==> config.mk <==
export PLATFORM = ihp-sg13g2
export DESIGN_NAME = i2c_arb
export DESIGN_NICKNAME = d
export VERILOG_FILES = /design/src/rtl/i2c_arb_pkg.sv /design/src/rtl/i2c_arb_rr.sv /design/src/rtl/i2c_arb.sv
export SDC_FILE = /design/constraint.sdc
export NUM_CORES = 1
export LEC_CHECK = 0
export BUFFER_PORTS_ARGS = -buffer_cell sg13g2_buf_2
export CORE_ASPECT_RATIO = 1.5
export CORE_MARGIN = 20
export CORE_UTILIZATION = 45
export CTS_BUF_LIST = sg13g2_buf_8 sg13g2_buf_16
export CTS_CLUSTER_DIAMETER = 60
export DETAILED_ROUTE_END_ITERATION = 16
export GPL_ROUTABILITY_DRIVEN = 0
export GPL_TIMING_DRIVEN = 0
export PLACE_DENSITY = 0.67
export SETUP_SLACK_MARGIN = 0.02
export SYNTH_ARGS = -nofsm -noshare
export SYNTH_HDL_FRONTEND = slang
export SYNTH_SLANG_ARGS = --single-unit
==> constraint.sdc <==
create_clock -name clk -period 2.3 [get_ports clk]
set_input_delay 0.23 -clock clk [delete_from_list [all_inputs] [get_ports clk]]
set_output_delay 0.23 -clock clk [all_outputs]
set_load 0.005 [all_outputs]
==> src/rtl/i2c_arb_pkg.sv <==
// Shared types and constants for the two-requester I2C EEPROM arbiter.
package i2c_arb_pkg;

    localparam int ADDR_W             = 8;
    localparam int DATA_W             = 8;
    localparam int GAP_CYCLES_DEF     = 100;
    localparam int TIMEOUT_CYCLES_DEF = 65535;

    typedef enum logic [2:0] {
        ST_IDLE,
        ST_ISSUE,
        ST_WAIT_DONE,
        ST_WAIT_RELEASE,
        ST_GAP
    } state_t;

endpackage

==> src/rtl/i2c_arb_rr.sv <==
// Two-way round-robin grant: the requester not served last wins a tie.
module i2c_arb_rr (
    input  logic       req0,
    input  logic       req1,
    input  logic       last_gnt,
    output logic [1:0] gnt
);

    // last_gnt = 1 means requester 1 was served most recently
    always_comb begin
        gnt[0] = req0 && (!req1 || last_gnt);
        gnt[1] = req1 && (!req0 || !last_gnt);
    end

endmodule

==> src/rtl/i2c_arb.sv <==
// Arbitrates two requesters onto one I2C master with enforced idle gaps.
// Optional op_done watchdog enabled by defining I2C_ARB_TIMEOUT_EN.
//
// state        | meaning
// IDLE         | waiting for a request (and for post-reset gap to expire)
// ISSUE        | selected op driven low with captured addr/data
// WAIT_DONE    | op held low until the master raises i2c_op_done
// WAIT_RELEASE | op high, waiting for i2c_op_done to fall
// GAP          | GAP_CYCLES idle clocks before the next grant
module i2c_arb
    import i2c_arb_pkg::*;
#(
    parameter int GAP_CYCLES     = GAP_CYCLES_DEF,
    parameter int TIMEOUT_CYCLES = TIMEOUT_CYCLES_DEF
) (
    input  logic              clk,
    input  logic              rst,
    input  logic              req0,
    input  logic              req1,
    input  logic              we0,
    input  logic              we1,
    input  logic [ADDR_W-1:0] addr0,
    input  logic [ADDR_W-1:0] addr1,
    input  logic [DATA_W-1:0] wdata0,
    input  logic [DATA_W-1:0] wdata1,
    output logic              done0,
    output logic              done1,
    output logic [DATA_W-1:0] rdata0,
    output logic [DATA_W-1:0] rdata1,
    output logic              err0,
    output logic              err1,
    output logic              i2c_write_op,
    output logic              i2c_read_op,
    output logic [ADDR_W-1:0] i2c_addr,
    output logic [DATA_W-1:0] i2c_write_data,
    input  logic [DATA_W-1:0] i2c_read_data,
    input  logic              i2c_op_done
);

    if (GAP_CYCLES < 1 || TIMEOUT_CYCLES < 1) begin : g_param_check
        $error("i2c_arb: GAP_CYCLES and TIMEOUT_CYCLES must be at least 1");
    end

    localparam int               GAP_W    = $clog2(GAP_CYCLES + 1);
    localparam logic [GAP_W-1:0] GAP_LOAD = GAP_W'(GAP_CYCLES);
    localparam logic [GAP_W-1:0] GAP_LAST = GAP_W'(GAP_CYCLES - 1);

    state_t            state;
    state_t            next_state;
    logic [GAP_W-1:0]  gap_cnt;
    logic [1:0]        gnt;
    logic              last_gnt;
    logic              sel;
    logic              we_q;
    logic              grant_we;
    logic              op_we;
    logic              op_next;
    logic              finish;
    logic              timeout;
    logic [DATA_W-1:0] rd_lat;

    i2c_arb_rr u_rr (
        .req0     (req0),
        .req1     (req1),
        .last_gnt (last_gnt),
        .gnt      (gnt)
    );

`ifdef I2C_ARB_TIMEOUT_EN
    localparam int TO_W = $clog2(TIMEOUT_CYCLES + 1);
    logic [TO_W-1:0] to_cnt;

    always_ff @(posedge clk) begin
        if (rst) begin
            to_cnt <= '0;
        end else if (state == ST_ISSUE) begin
            to_cnt <= TO_W'(TIMEOUT_CYCLES - 1);
        end else if ((state == ST_WAIT_DONE || state == ST_WAIT_RELEASE) && to_cnt != '0) begin
            to_cnt <= to_cnt - TO_W'(1);
        end
    end

    assign timeout = (state == ST_WAIT_DONE || state == ST_WAIT_RELEASE) && (to_cnt == '0);

    always_ff @(posedge clk) begin
        if (rst) begin
            err0 <= 1'b0;
            err1 <= 1'b0;
        end else begin
            err0 <= finish && timeout && !sel;
            err1 <= finish && timeout && sel;
        end
    end
`else
    assign timeout = 1'b0;
    assign err0    = 1'b0;
    assign err1    = 1'b0;
`endif

    always_comb begin
        grant_we   = gnt[1] ? we1 : we0;
        op_we      = (state == ST_IDLE) ? grant_we : we_q;
        next_state = state;
        case (state)
            ST_IDLE:         if (gap_cnt == '0 && gnt != 2'b00) next_state = ST_ISSUE;
            ST_ISSUE:        next_state = ST_WAIT_DONE;
            ST_WAIT_DONE:    if (timeout) next_state = ST_GAP;
                             else if (i2c_op_done) next_state = ST_WAIT_RELEASE;
            ST_WAIT_RELEASE: if (timeout || !i2c_op_done) next_state = ST_GAP;
            ST_GAP:          if (gap_cnt == '0) next_state = ST_IDLE;
            default:         next_state = ST_IDLE;
        endcase
        op_next = (next_state == ST_ISSUE) || (next_state == ST_WAIT_DONE);
        finish  = (next_state == ST_GAP) && (state != ST_GAP);
    end

    // Outputs are registered from next_state so the ops never glitch.
    always_ff @(posedge clk) begin
        if (rst) begin
            state          <= ST_IDLE;
            gap_cnt        <= GAP_LOAD;
            last_gnt       <= 1'b1;
            sel            <= 1'b0;
            we_q           <= 1'b0;
            rd_lat         <= '0;
            i2c_write_op   <= 1'b1;
            i2c_read_op    <= 1'b1;
            i2c_addr       <= '0;
            i2c_write_data <= '0;
            done0          <= 1'b0;
            done1          <= 1'b0;
            rdata0         <= '0;
            rdata1         <= '0;
        end else begin
            state <= next_state;
            done0 <= 1'b0;
            done1 <= 1'b0;
            if (state == ST_IDLE && next_state == ST_ISSUE) begin
                sel            <= gnt[1];
                last_gnt       <= gnt[1];
                we_q           <= grant_we;
                i2c_addr       <= gnt[1] ? addr1 : addr0;
                i2c_write_data <= gnt[1] ? wdata1 : wdata0;
            end
            if (finish) begin
                gap_cnt <= GAP_LAST;
            end else if ((state == ST_GAP || state == ST_IDLE) && gap_cnt != '0) begin
                gap_cnt <= gap_cnt - GAP_W'(1);
            end
            i2c_write_op <= ~(op_next & op_we);
            i2c_read_op  <= ~(op_next & ~op_we);
            if (state == ST_WAIT_DONE && i2c_op_done) begin
                rd_lat <= i2c_read_data;
            end
            if (finish) begin
                if (sel) done1 <= 1'b1;
                else     done0 <= 1'b1;
                if (!timeout && !we_q) begin
                    if (sel) rdata1 <= rd_lat;
                    else     rdata0 <= rd_lat;
                end
            end
        end
    end

endmodule

==> results of run 1 <==
worst max-delay path: stages, from the launching register on:
cell,delay [ps]
dfrbpq_1,210
nor4_2,210
nand2_2,150
nor4_2,200
buf_1,230
buf_8,130
buf_1,150
nor2_1,70
nor3_2,90
layout make-up:
type / instances / area, um^2 / share of cell area, %
repair buffers: 94 / 829 / 11.9
flip-flops and latches: 57 / 2790 / 39.9
clock inverters: 7 / 38.1 / 0.545
tie cells: 59 / 428 / 6.12
plain buffers: 18 / 147 / 2.10
clock buffers: 17 / 749 / 10.7
multi-input cells: 200 / 1980 / 28.3
inverters: 5 / 27.2 / 0.389
report_power, final:
group | internal [W] | total [W] | switching (W)
logic | 0.0000476 | 0.0000954 | 0.0000478
clock network | 0.00105 | 0.00142 | 0.000377
registers | 0.00134 | 0.00135 | 0.00000701
total | 0.00244 | 0.00287 | 0.000431
worst max-delay path by stage:
stage                                     to  slack (ps)
finish              i2c_addr[3]$_SDFFE_PP0P_         740
detailed placement  i2c_addr[3]$_SDFFE_PP0P_         730
global placement    i2c_addr[0]$_SDFFE_PP0P_         840
CTS                 i2c_addr[0]$_SDFFE_PP0P_         710
floorplan           i2c_addr[0]$_SDFFE_PP0P_        1080
global route        i2c_addr[3]$_SDFFE_PP0P_         570
sequential cells by signal, indices dropped and copies added, names as in the netlist, 3 cells and up:
name and cells:
i2c_addr 8, i2c_write_data 8, rd_lat 8, rdata0 8, rdata1 8, gap_cnt 7
state 3
through the flow:
step | setup slack, ps | hold WS [ps] | util [%] | std cells | instance area, um^2
after CTS | 710 | 102 | 65.6 | 457 | 6990
after detailed placement | 727 | 286 | 58.2 | 433 | 6210
final | 737 | 111 | 65.6 | 457 | 6990
after floorplan | 1080 | 277 | - | 339 | 5380
after global placement | 840 | 285 | 57.3 | 420 | 6110
after global routing | 570 | 94.6 | 65.6 | 457 | 6990
per-layer routing:
layer	GRT usage [%]	up-vias
Metal3	9.89	31
Metal4	0	0
Metal2	19.7	979
Metal5	0	-
Metal1	-	1275
layout by cell type, fill, tap and decap left out, types with 2 or more instances in the layout:
master,count
nand3_1,3
nor3_1,11
buf_1,30
nand2b_1,18
inv_1,12
buf_8,2
nor3_2,12
or2_1,3
buf_16,16
nand3b_1,3
dfrbpq_1,57
tielo,2
nand2_1,41
tiehi,57
mux2_1,18
nor2_1,43
a21oi_1,31
and2_1,2
buf_2,81
nor4_2,2
o21ai_1,5
kinds of logic (layout without fill, tap and decap cells):
family / after synthesis / count (layout) / share of synthesized area (%)
buffers and inverters: 23 / 141 / 3.51
flip-flops: 57 / 57 / 56.3
multiplexers: 18 / 18 / 6.58
other: 2 / 59 / 0.293
AND/OR/NAND/NOR: 144 / 144 / 26.3
AO/OA/AOI/OAI: 38 / 38 / 7.09
==> flow_metrics.py, run 1 <==
metrics = {
    "run_status": {
        "status": "finished with violations",
        "violations": "max-fanout violations",
    },
    "synthesis": {
        "synth_ff_type": "dfrbpq_1",
        "synth-seq-cells": 57,
        "synthCells": 282,
        "synth_top_area_share_pct": 56.3,
        "yosysMostFrequentCell": "dfrbpq_1",
        "avgSynthCellArea_um2": 17.6,
        "ys_seq_area_share_pct": 56.3,
        "synth_top_area_cell": "dfrbpq_1",
        "syn_area_um2": 4960,
        "yosys-top-cells-area": "dfrbpq_1 56%, mux2_1 6.6%, nor2_1 6.3%",
        "synth_common_cells": "57 x dfrbpq_1, 43 x nor2_1, 41 x nand2_1",
        "yosys_warnings": 1,
        "yosysUniqueCellTypes": 27,
    },
    "worst_setup_path": {
        "reg2reg_slack_ps": 740,
        "arrival_ps": 1720,
        "timing.rr.end": "i2c_addr[3]$_SDFFE_PP0P_",
        "rr_worst_depth": 8,
        "required_ps": 2450,
        "cp-end-kind": "flop",
        "timing.rr.start": "gap_cnt[1]$_SDFFE_PP0P_",
        "crit_fanout": 8,
        "cp-start-kind": "flop",
        "crit_start": "gap_cnt[1]$_SDFFE_PP0P_",
        "path_class": "reg2reg",
    },
    "die": {
        "die_area_um2": 21200,
        "die_h_um": 169,
        "taps": 0,
        "io_pins": 85,
        "dieWidth_um": 126,
        "core.rowCount": 33,
        "initial_core_util_pct": 46.6,
        "coreArea_um2": 10700,
    },
    "global_routing": {
        "antenna_found_initial": 0,
        "grt_remaining_overflow": 0,
        "grt_max_degree": 17,
        "grt_pass1_vias": 2420,
        "grt_use_total_pct": 7.08,
        "grt_pass1_wl_um": 16100,
    },
    "hold_path": {
        "holdPathStages": 3,
        "hold_path.class": "in2reg",
        "whs_endpoint": "rd_lat[5]$_SDFFE_PP0P_",
        "min_from": "i2c_read_data[5]",
    },
    "timing": {
        "setup_viol": 0,
        "skew_ps": 16.0,
        "tightest_slew_ps": 284,
        "finalCritPeriodShare_pct": 68.0,
        "slew_headroom_pct": 88.7,
        "fin_crit_ps": 1560,
        "slew_viol_final": 0,
        "clock.fmax_mhz": 640,
        "finalHoldViolCount": 0,
        "rsz0062_at_grt": "no",
        "drv_fanout": 1,
        "fin_tns_setup_ps": 0,
    },
    "final_layout": {
        "fillCellCount": 536,
        "layout-drive-gt1-share_pct": 25.4,
        "num-nets-final": 499,
        "antenna_cells": 0,
        "synthToLayoutAreaGrowth_pct": 40.9,
    },
    "clock_tree": {
        "cts_tree": "built",
        "cts.sinks": 57,
        "clk_pin_slew_ps": 30,
        "cts_buffer_depth": 2,
        "cts_resized": 0,
        "postCtsSetupBuffers": 0,
        "cts-hold-fix-buffers": 0,
        "htree_num_levels": 4,
        "cts_made_buffers": 17,
        "insertion_delay_ps": 300,
        "cts-root-buf": "buf_8",
    },
    "drt": {
        "post-route-drc-count": 0,
        "routed.top_layer": "Metal4",
        "firstDrtPassIters": 4,
        "vias": 2285,
        "detail_route.iter0.violations": 99,
        "drt-vias-per-instance": 5.00,
        "ant_nets": 0,
        "wl_metal2_um": 5990,
        "dr_wl_metal4_um": 180,
        "route.metal3.wl_um": 4030,
        "wl_per_cell_um": 22.3,
        "routed_wirelength_um": 10200,
    },
    "place": {
        "port_buffers": 81,
        "hpwl_um": 8160,
    },
    "power_and_ir_drop": {
        "p_per_area_nw_per_um2": 410,
        "finalPower_w": 0.00287,
        "vdd_ir_drop_max_mv": 3.11,
        "cellLeakagePower_nw": 275,
    },
    "run": {
        "maxCapViolCount": 0,
    },
}
Note: power is estimated with default switching activity, not from simulation.
==> run 2, diff against run 1 <==
--- a/config.mk
+++ b/config.mk
@@ -5,6 +5,7 @@
 export SDC_FILE = /design/constraint.sdc
 export NUM_CORES = 1
 export LEC_CHECK = 0
+export ABC_AREA = 1
 export BUFFER_PORTS_ARGS = -buffer_cell sg13g2_buf_2
 export CORE_ASPECT_RATIO = 1.5
 export CORE_MARGIN = 20
==> constraint.sdc (replaced) <==
create_clock -name clk -period 1.6 [get_ports clk]
set_input_delay 0.16 -clock clk [delete_from_list [all_inputs] [get_ports clk]]
set_output_delay 0.16 -clock clk [all_outputs]
set_load 0.005 [all_outputs]
==> flow_metrics.py, run 2 <==
metrics = {
    "timing": {
        "slew_viol_final": 0,
        "fin_crit_ps": 1410,
        "tightest_slew_ps": 234,
        "skew_ps": 5.85,
        "fin_tns_setup_ps": 0,
        "clock.fmax_mhz": 710,
        "finalHoldViolCount": 0,
        "slew_headroom_pct": 90.7,
        "setup_viol": 0,
        "finalCritPeriodShare_pct": 88.0,
        "rsz0062_at_grt": "no",
        "drv_fanout": 1,
    },
    "synthesis": {
        "syn_area_um2": 5080,
        "yosysMostFrequentCell": "a21oi_1",
        "ys_seq_area_share_pct": 54.9,
        "synth_ff_type": "dfrbpq_1",
        "synth_common_cells": "63 x a21oi_1, 57 x dfrbpq_1, 38 x inv_1",
        "synthCells": 320,
        "avgSynthCellArea_um2": 15.9,
        "yosys-top-cells-area": "dfrbpq_1 55%, a21oi_1 11%, o21ai_1 5.4%",
        "yosys_warnings": 1,
        "yosysUniqueCellTypes": 26,
        "synth-seq-cells": 57,
        "synth_top_area_share_pct": 54.9,
        "synth_top_area_cell": "dfrbpq_1",
    },
    "worst_setup_path": {
        "crit_buf_inv": 5,
        "path_delay_family": "buffers and inverters",
        "cp-start-kind": "flop",
        "required_ps": 1760,
        "path_class": "reg2reg",
        "critPathSlowestCell": "dfrbpq_1",
        "path_cells": "inv_1 > nand3b_1 > nor3_2 > nand2_2 > inv_4 > buf_1 > buf_8 > buf_2 > nand2b_2 > a21oi_1",
        "arrival_ps": 1560,
        "crit_fanout": 8,
        "cp-end-kind": "flop",
        "slowest_delay_ps": 200,
    },
    "run_status": {
        "violations": "max-fanout violations",
        "status": "finished with violations",
    },
    "global_routing": {
        "grt_pass1_wl_um": 16200,
        "grt_use_total_pct": 7.06,
        "antenna_found_initial": 0,
        "grt_pass1_vias": 2476,
        "grt_remaining_overflow": 0,
        "grt_max_degree": 17,
    },
    "clock_tree": {
        "cts-root-buf": "buf_8",
        "insertion_delay_ps": 290,
        "cts_made_buffers": 17,
        "cts_tree": "built",
        "cts.sinks": 57,
        "cts_resized": 0,
        "cts_buffer_depth": 2,
        "cts-hold-fix-buffers": 0,
        "clk_pin_slew_ps": 30,
        "postCtsSetupBuffers": 0,
        "htree_num_levels": 4,
    },
    "place": {
        "hpwl_um": 8710,
        "dpl.cell_count": 474,
        "port_buffers": 81,
    },
    "die": {
        "core.rowCount": 33,
        "coreArea_um2": 10800,
        "die_h_um": 170,
        "taps": 0,
        "dieWidth_um": 127,
        "io_pins": 85,
        "die_area_um2": 21600,
        "initial_core_util_pct": 47.2,
    },
    "drt": {
        "firstDrtPassIters": 4,
        "route.metal3.wl_um": 4320,
        "post-route-drc-count": 0,
        "vias": 2453,
        "dr_wl_metal4_um": 190,
        "ant_nets": 0,
        "routed_wirelength_um": 10600,
        "drt-vias-per-instance": 4.93,
        "wl_metal2_um": 6040,
        "detail_route.iter0.violations": 79,
        "wl_per_cell_um": 21.2,
    },
    "final_layout": {
        "num-nets-final": 540,
        "layout_common_cells": "87 x buf_2, 63 x a21oi_1, 57 x dfrbpq_1, 57 x tiehi, 45 x inv_1",
        "mostFrequentLayoutCell": "buf_2",
        "antenna_cells": 0,
        "instances_no_fill": 498,
        "fillCellCount": 548,
        "synthToLayoutAreaGrowth_pct": 40.4,
        "layout-drive-gt1-share_pct": 25.5,
    },
    "power_and_ir_drop": {
        "cellLeakagePower_nw": 276,
        "vdd_ir_drop_max_mv": 3.53,
        "p_per_area_nw_per_um2": 582,
    },
    "hold_path": {
        "hold_path.class": "in2reg",
    },
    "run": {
        "maxCapViolCount": 0,
    },
}
-- run 2: per-layer routing --
metal / track usage (%) / part of all wire [%] / vias up
Metal5: 0 / 0.019 / -
Metal2: 19.3 / 57 / 1035
Metal1: - / - / 1378
Metal3: 10.1 / 41 / 38
Metal4: 0 / 1.8 / 2
-- run 2: report_power, final --
group / internal, W / switching (W)
combinational: 0.0000866 / 0.0000881
sequential: 0.00193 / 0.0000102
clock: 0.00150 / 0.000529
total: 0.00352 / 0.000628
-- run 2: cell families after synthesis --
kind of cell | Yosys count | share of synthesized area, %
compound gates | 93 | 16.6
xor+xnor | 2 | 0.571
buf+inv | 58 | 8.57
flops | 57 | 54.9
other cells | 2 | 0.286
simple gates | 108 | 19.1
-- run 2: worst paths after layout --
path | startpoint | to | slack, ps | depth (start not counted)
worst max-delay path | gap_cnt[3]$_SDFFE_PP0P_ | i2c_addr[1]$_SDFFE_PP0P_ | 190 | 10
worst min-delay path | i2c_read_data[4] | rd_lat[4]$_SDFFE_PP0P_ | 80 | 3
worst max register to register | gap_cnt[3]$_SDFFE_PP0P_ | i2c_addr[1]$_SDFFE_PP0P_ | 190 | 10
worst min register to register | rdata0[6]$_SDFFE_PP0P_ | rdata0[6]$_SDFFE_PP0P_ | 280 | 2
-- run 2: tightest hold or removal path, stage by stage --
cell and delay, ps:
buf_2 60, o21ai_1 90, a21oi_1 30
-- run 2: area by class of cell --
cell class | count | area, um^2 | area share, %
inverters | 39 | 218 | 3.05
tie cells | 59 | 428 | 6.00
flip-flops and latches | 57 | 2790 | 39.1
repair buffers | 97 | 853 | 11.9
multi-input cells | 203 | 1840 | 25.8
clock buffers | 17 | 749 | 10.5
clock inverters | 7 | 38.1 | 0.534
plain buffers | 19 | 218 | 3.05
-- run 2: per-stage QoR --
stage	hold slack (ps)	utilization, %	area, um^2	worst slack [ps]	total power [W]
finish	79.8	66.2	7140	191	0.00415
global route	59.7	66.2	7140	43.8	0.00427
CTS	62.1	66.2	7140	80.2	0.00418
detailed placement	278	58.9	6350	88.2	0.00213
global placement	277	57.8	6230	505	0.00212
floorplan	257	-	5500	652	0.00207
==> run 3, diff against run 2 <==
--- a/config.mk
+++ b/config.mk
@@ -10,7 +10,6 @@
 export CORE_ASPECT_RATIO = 1.5
 export CORE_MARGIN = 20
 export CORE_UTILIZATION = 45
-export CTS_BUF_LIST = sg13g2_buf_8 sg13g2_buf_16
 export CTS_CLUSTER_DIAMETER = 60
 export DETAILED_ROUTE_END_ITERATION = 16
 export GPL_ROUTABILITY_DRIVEN = 0
==> constraint.sdc (replaced) <==
create_clock -name clk -period 1.6 [get_ports clk]
set_input_delay 0.16 -clock clk [delete_from_list [all_inputs] [get_ports clk]]
set_output_delay 0.16 -clock clk [all_outputs]
set_load 0.01 [all_outputs]
==> flow_metrics.py, run 3 (synthesis gave the netlist of run 2 again) <==
metrics = {
    "drt": {
        "ant_nets": 0,
        "dr_wl_metal4_um": 262,
        "vias": 2445,
        "post-route-drc-count": 0,
        "wl_per_cell_um": 20.9,
        "route.metal3.wl_um": 4300,
        "wl_metal2_um": 5870,
        "detail_route.iter0.violations": 86,
        "drt-vias-per-instance": 4.91,
        "firstDrtPassIters": 4,
        "routed_wirelength_um": 10400,
    },
    "worst_setup_path": {
        "crit_start": "gap_cnt[3]$_SDFFE_PP0P_",
        "arrival_ps": 1610,
        "timing.rr.start": "gap_cnt[3]$_SDFFE_PP0P_",
        "cp-end-kind": "flop",
        "required_ps": 1790,
        "cp-start-kind": "flop",
        "crit_fanout": 8,
        "path_class": "reg2reg",
    },
    "timing": {
        "skew_ps": 3.85,
        "fin_tns_setup_ps": 0,
        "finalHoldViolCount": 0,
        "setup_ws_ps": 186,
        "drv_fanout": 1,
        "fin_crit_ps": 1410,
        "slew_viol_final": 0,
        "finalCritPeriodShare_pct": 88.4,
        "tightest_slew_ps": 227,
        "setup_viol": 0,
        "slew_headroom_pct": 91.0,
        "holdWs_ps": 44.9,
        "clock.fmax_mhz": 707,
        "rsz0062_at_grt": "no",
    },
    "hold_path": {
        "min_from": "i2c_read_data[0]",
        "hold_path.class": "in2reg",
    },
    "global_routing": {
        "grt_max_degree": 17,
        "grt_remaining_overflow": 0,
        "antenna_found_initial": 0,
        "grt_use_total_pct": 6.91,
        "grt_pass1_wl_um": 16000,
        "grt_pass1_vias": 2477,
    },
    "power_and_ir_drop": {
        "switching_share_pct": 15.5,
        "sequentialPowerShare_pct": 59.0,
        "p_int_w": 0.00278,
        "finalPower_w": 0.00329,
        "p_comb_share_pct": 5.3,
        "p_sw_w": 0.000511,
        "p_per_area_nw_per_um2": 486,
        "cellLeakagePower_nw": 285,
        "vdd_ir_drop_max_mv": 10.1,
        "pwr-share-clk_pct": 35.7,
    },
    "run_status": {
        "violations": "max-fanout violations",
        "status": "finished with violations",
    },
    "final_layout": {
        "fillCellCount": 586,
        "mostFrequentLayoutCell": "buf_2",
        "layout_common_cells": "87 x buf_2, 63 x a21oi_1, 57 x dfrbpq_1, 57 x tiehi, 45 x inv_1",
        "antenna_cells": 0,
        "layout-drive-gt1-share_pct": 25.5,
        "fin_util_pct": 62.9,
        "num-nets-final": 540,
        "synthToLayoutAreaGrowth_pct": 33.4,
    },
    "clock_tree": {
        "cts_made_buffers": 17,
        "postCtsSetupBuffers": 0,
        "cts_buffer_depth": 2,
        "cts_tree": "built",
        "cts-root-buf": "buf_4",
        "cts.sinks": 57,
        "htree_num_levels": 4,
        "insertion_delay_ps": 320,
        "clk_pin_slew_ps": 30,
    },
    "die": {
        "initial_core_util_pct": 47.2,
        "coreArea_um2": 10800,
        "die_h_um": 170,
        "io_pins": 85,
        "dieWidth_um": 127,
        "core.rowCount": 33,
        "die_area_um2": 21600,
        "taps": 0,
    },
    "place": {
        "port_buffers": 81,
        "dp_worst_setup_slack_ps": 88.2,
        "hpwl_um": 8710,
    },
    "run": {
        "maxCapViolCount": 0,
    },
}
==> run 3: changes by cell type in the layout (fill, tap and decap cells not counted) <==
cell    previous run  this run
buf_16            16         0
buf_4              3         4
buf_8              4        19
==> run 3: repair_timing <==
item,CTS,global route
gates resized for setup,0,1
setup endpoints to repair,0,8
hold buffers,0,0
==> run 3: power groups by stage <==
stage,clock (W),sequential (W),combinational [W]
2_1_floorplan,0,0.00196,0.000111
3_3_place_gp,0,0.00196,0.000162
3_5_place_dp,0,0.00196,0.000173
4_1_cts,0.00120,0.00194,0.000173
5_1_grt,0.00126,0.00194,0.000197
6_report,0.00118,0.00194,0.000174
==> run 3: final timing paths <==
| check | endpoint | slack [ps] | cells after the start |
|---|---|---|---|
| hold reg to reg | rdata0[6]$_SDFFE_PP0P_ | 280 | 2 |
| hold / removal | rd_lat[0]$_SDFFE_PP0P_ | 40 | 3 |
| setup reg to reg | i2c_addr[5]$_SDFFE_PP0P_ | 190 | 10 |
| setup / recovery | i2c_addr[5]$_SDFFE_PP0P_ | 190 | 10 |
==> run 3: metal layers <==
metal	up-vias	track usage, %	part of all wire, %
Metal4	0	0	2.5
Metal3	41	10.0	41
Metal5	-	0	0
Metal1	1379	-	-
Metal2	1025	18.7	56
==> run 3: area by class of cell <==
class	instances	area, um^2	area share (%)
sequential	57	2790	41.2
multi-input combinational	203	1840	27.2
timing repair buffer	97	853	12.6
tie	59	428	6.32
clock buffer	17	392	5.78
buffer	19	218	3.21
inverter	39	218	3.21
clock inverter	7	38.1	0.562
==> run 3: stage by stage <==
step,std cells,cell area (um^2)
floorplan,377,5500
global placement,458,6230
detailed placement,474,6350
CTS,498,6780
global route,498,6780
finish,498,6780
==> run 3: worst max-delay path, stage by stage (launching register included) <==
cell and delay [ps]:
dfrbpq_1 210, inv_1 60, nand3b_1 130, nor3_2 120
nand2_2 120, inv_4 40, buf_1 180, buf_8 130
buf_2 150, nand2b_2 70, a21oi_1 70
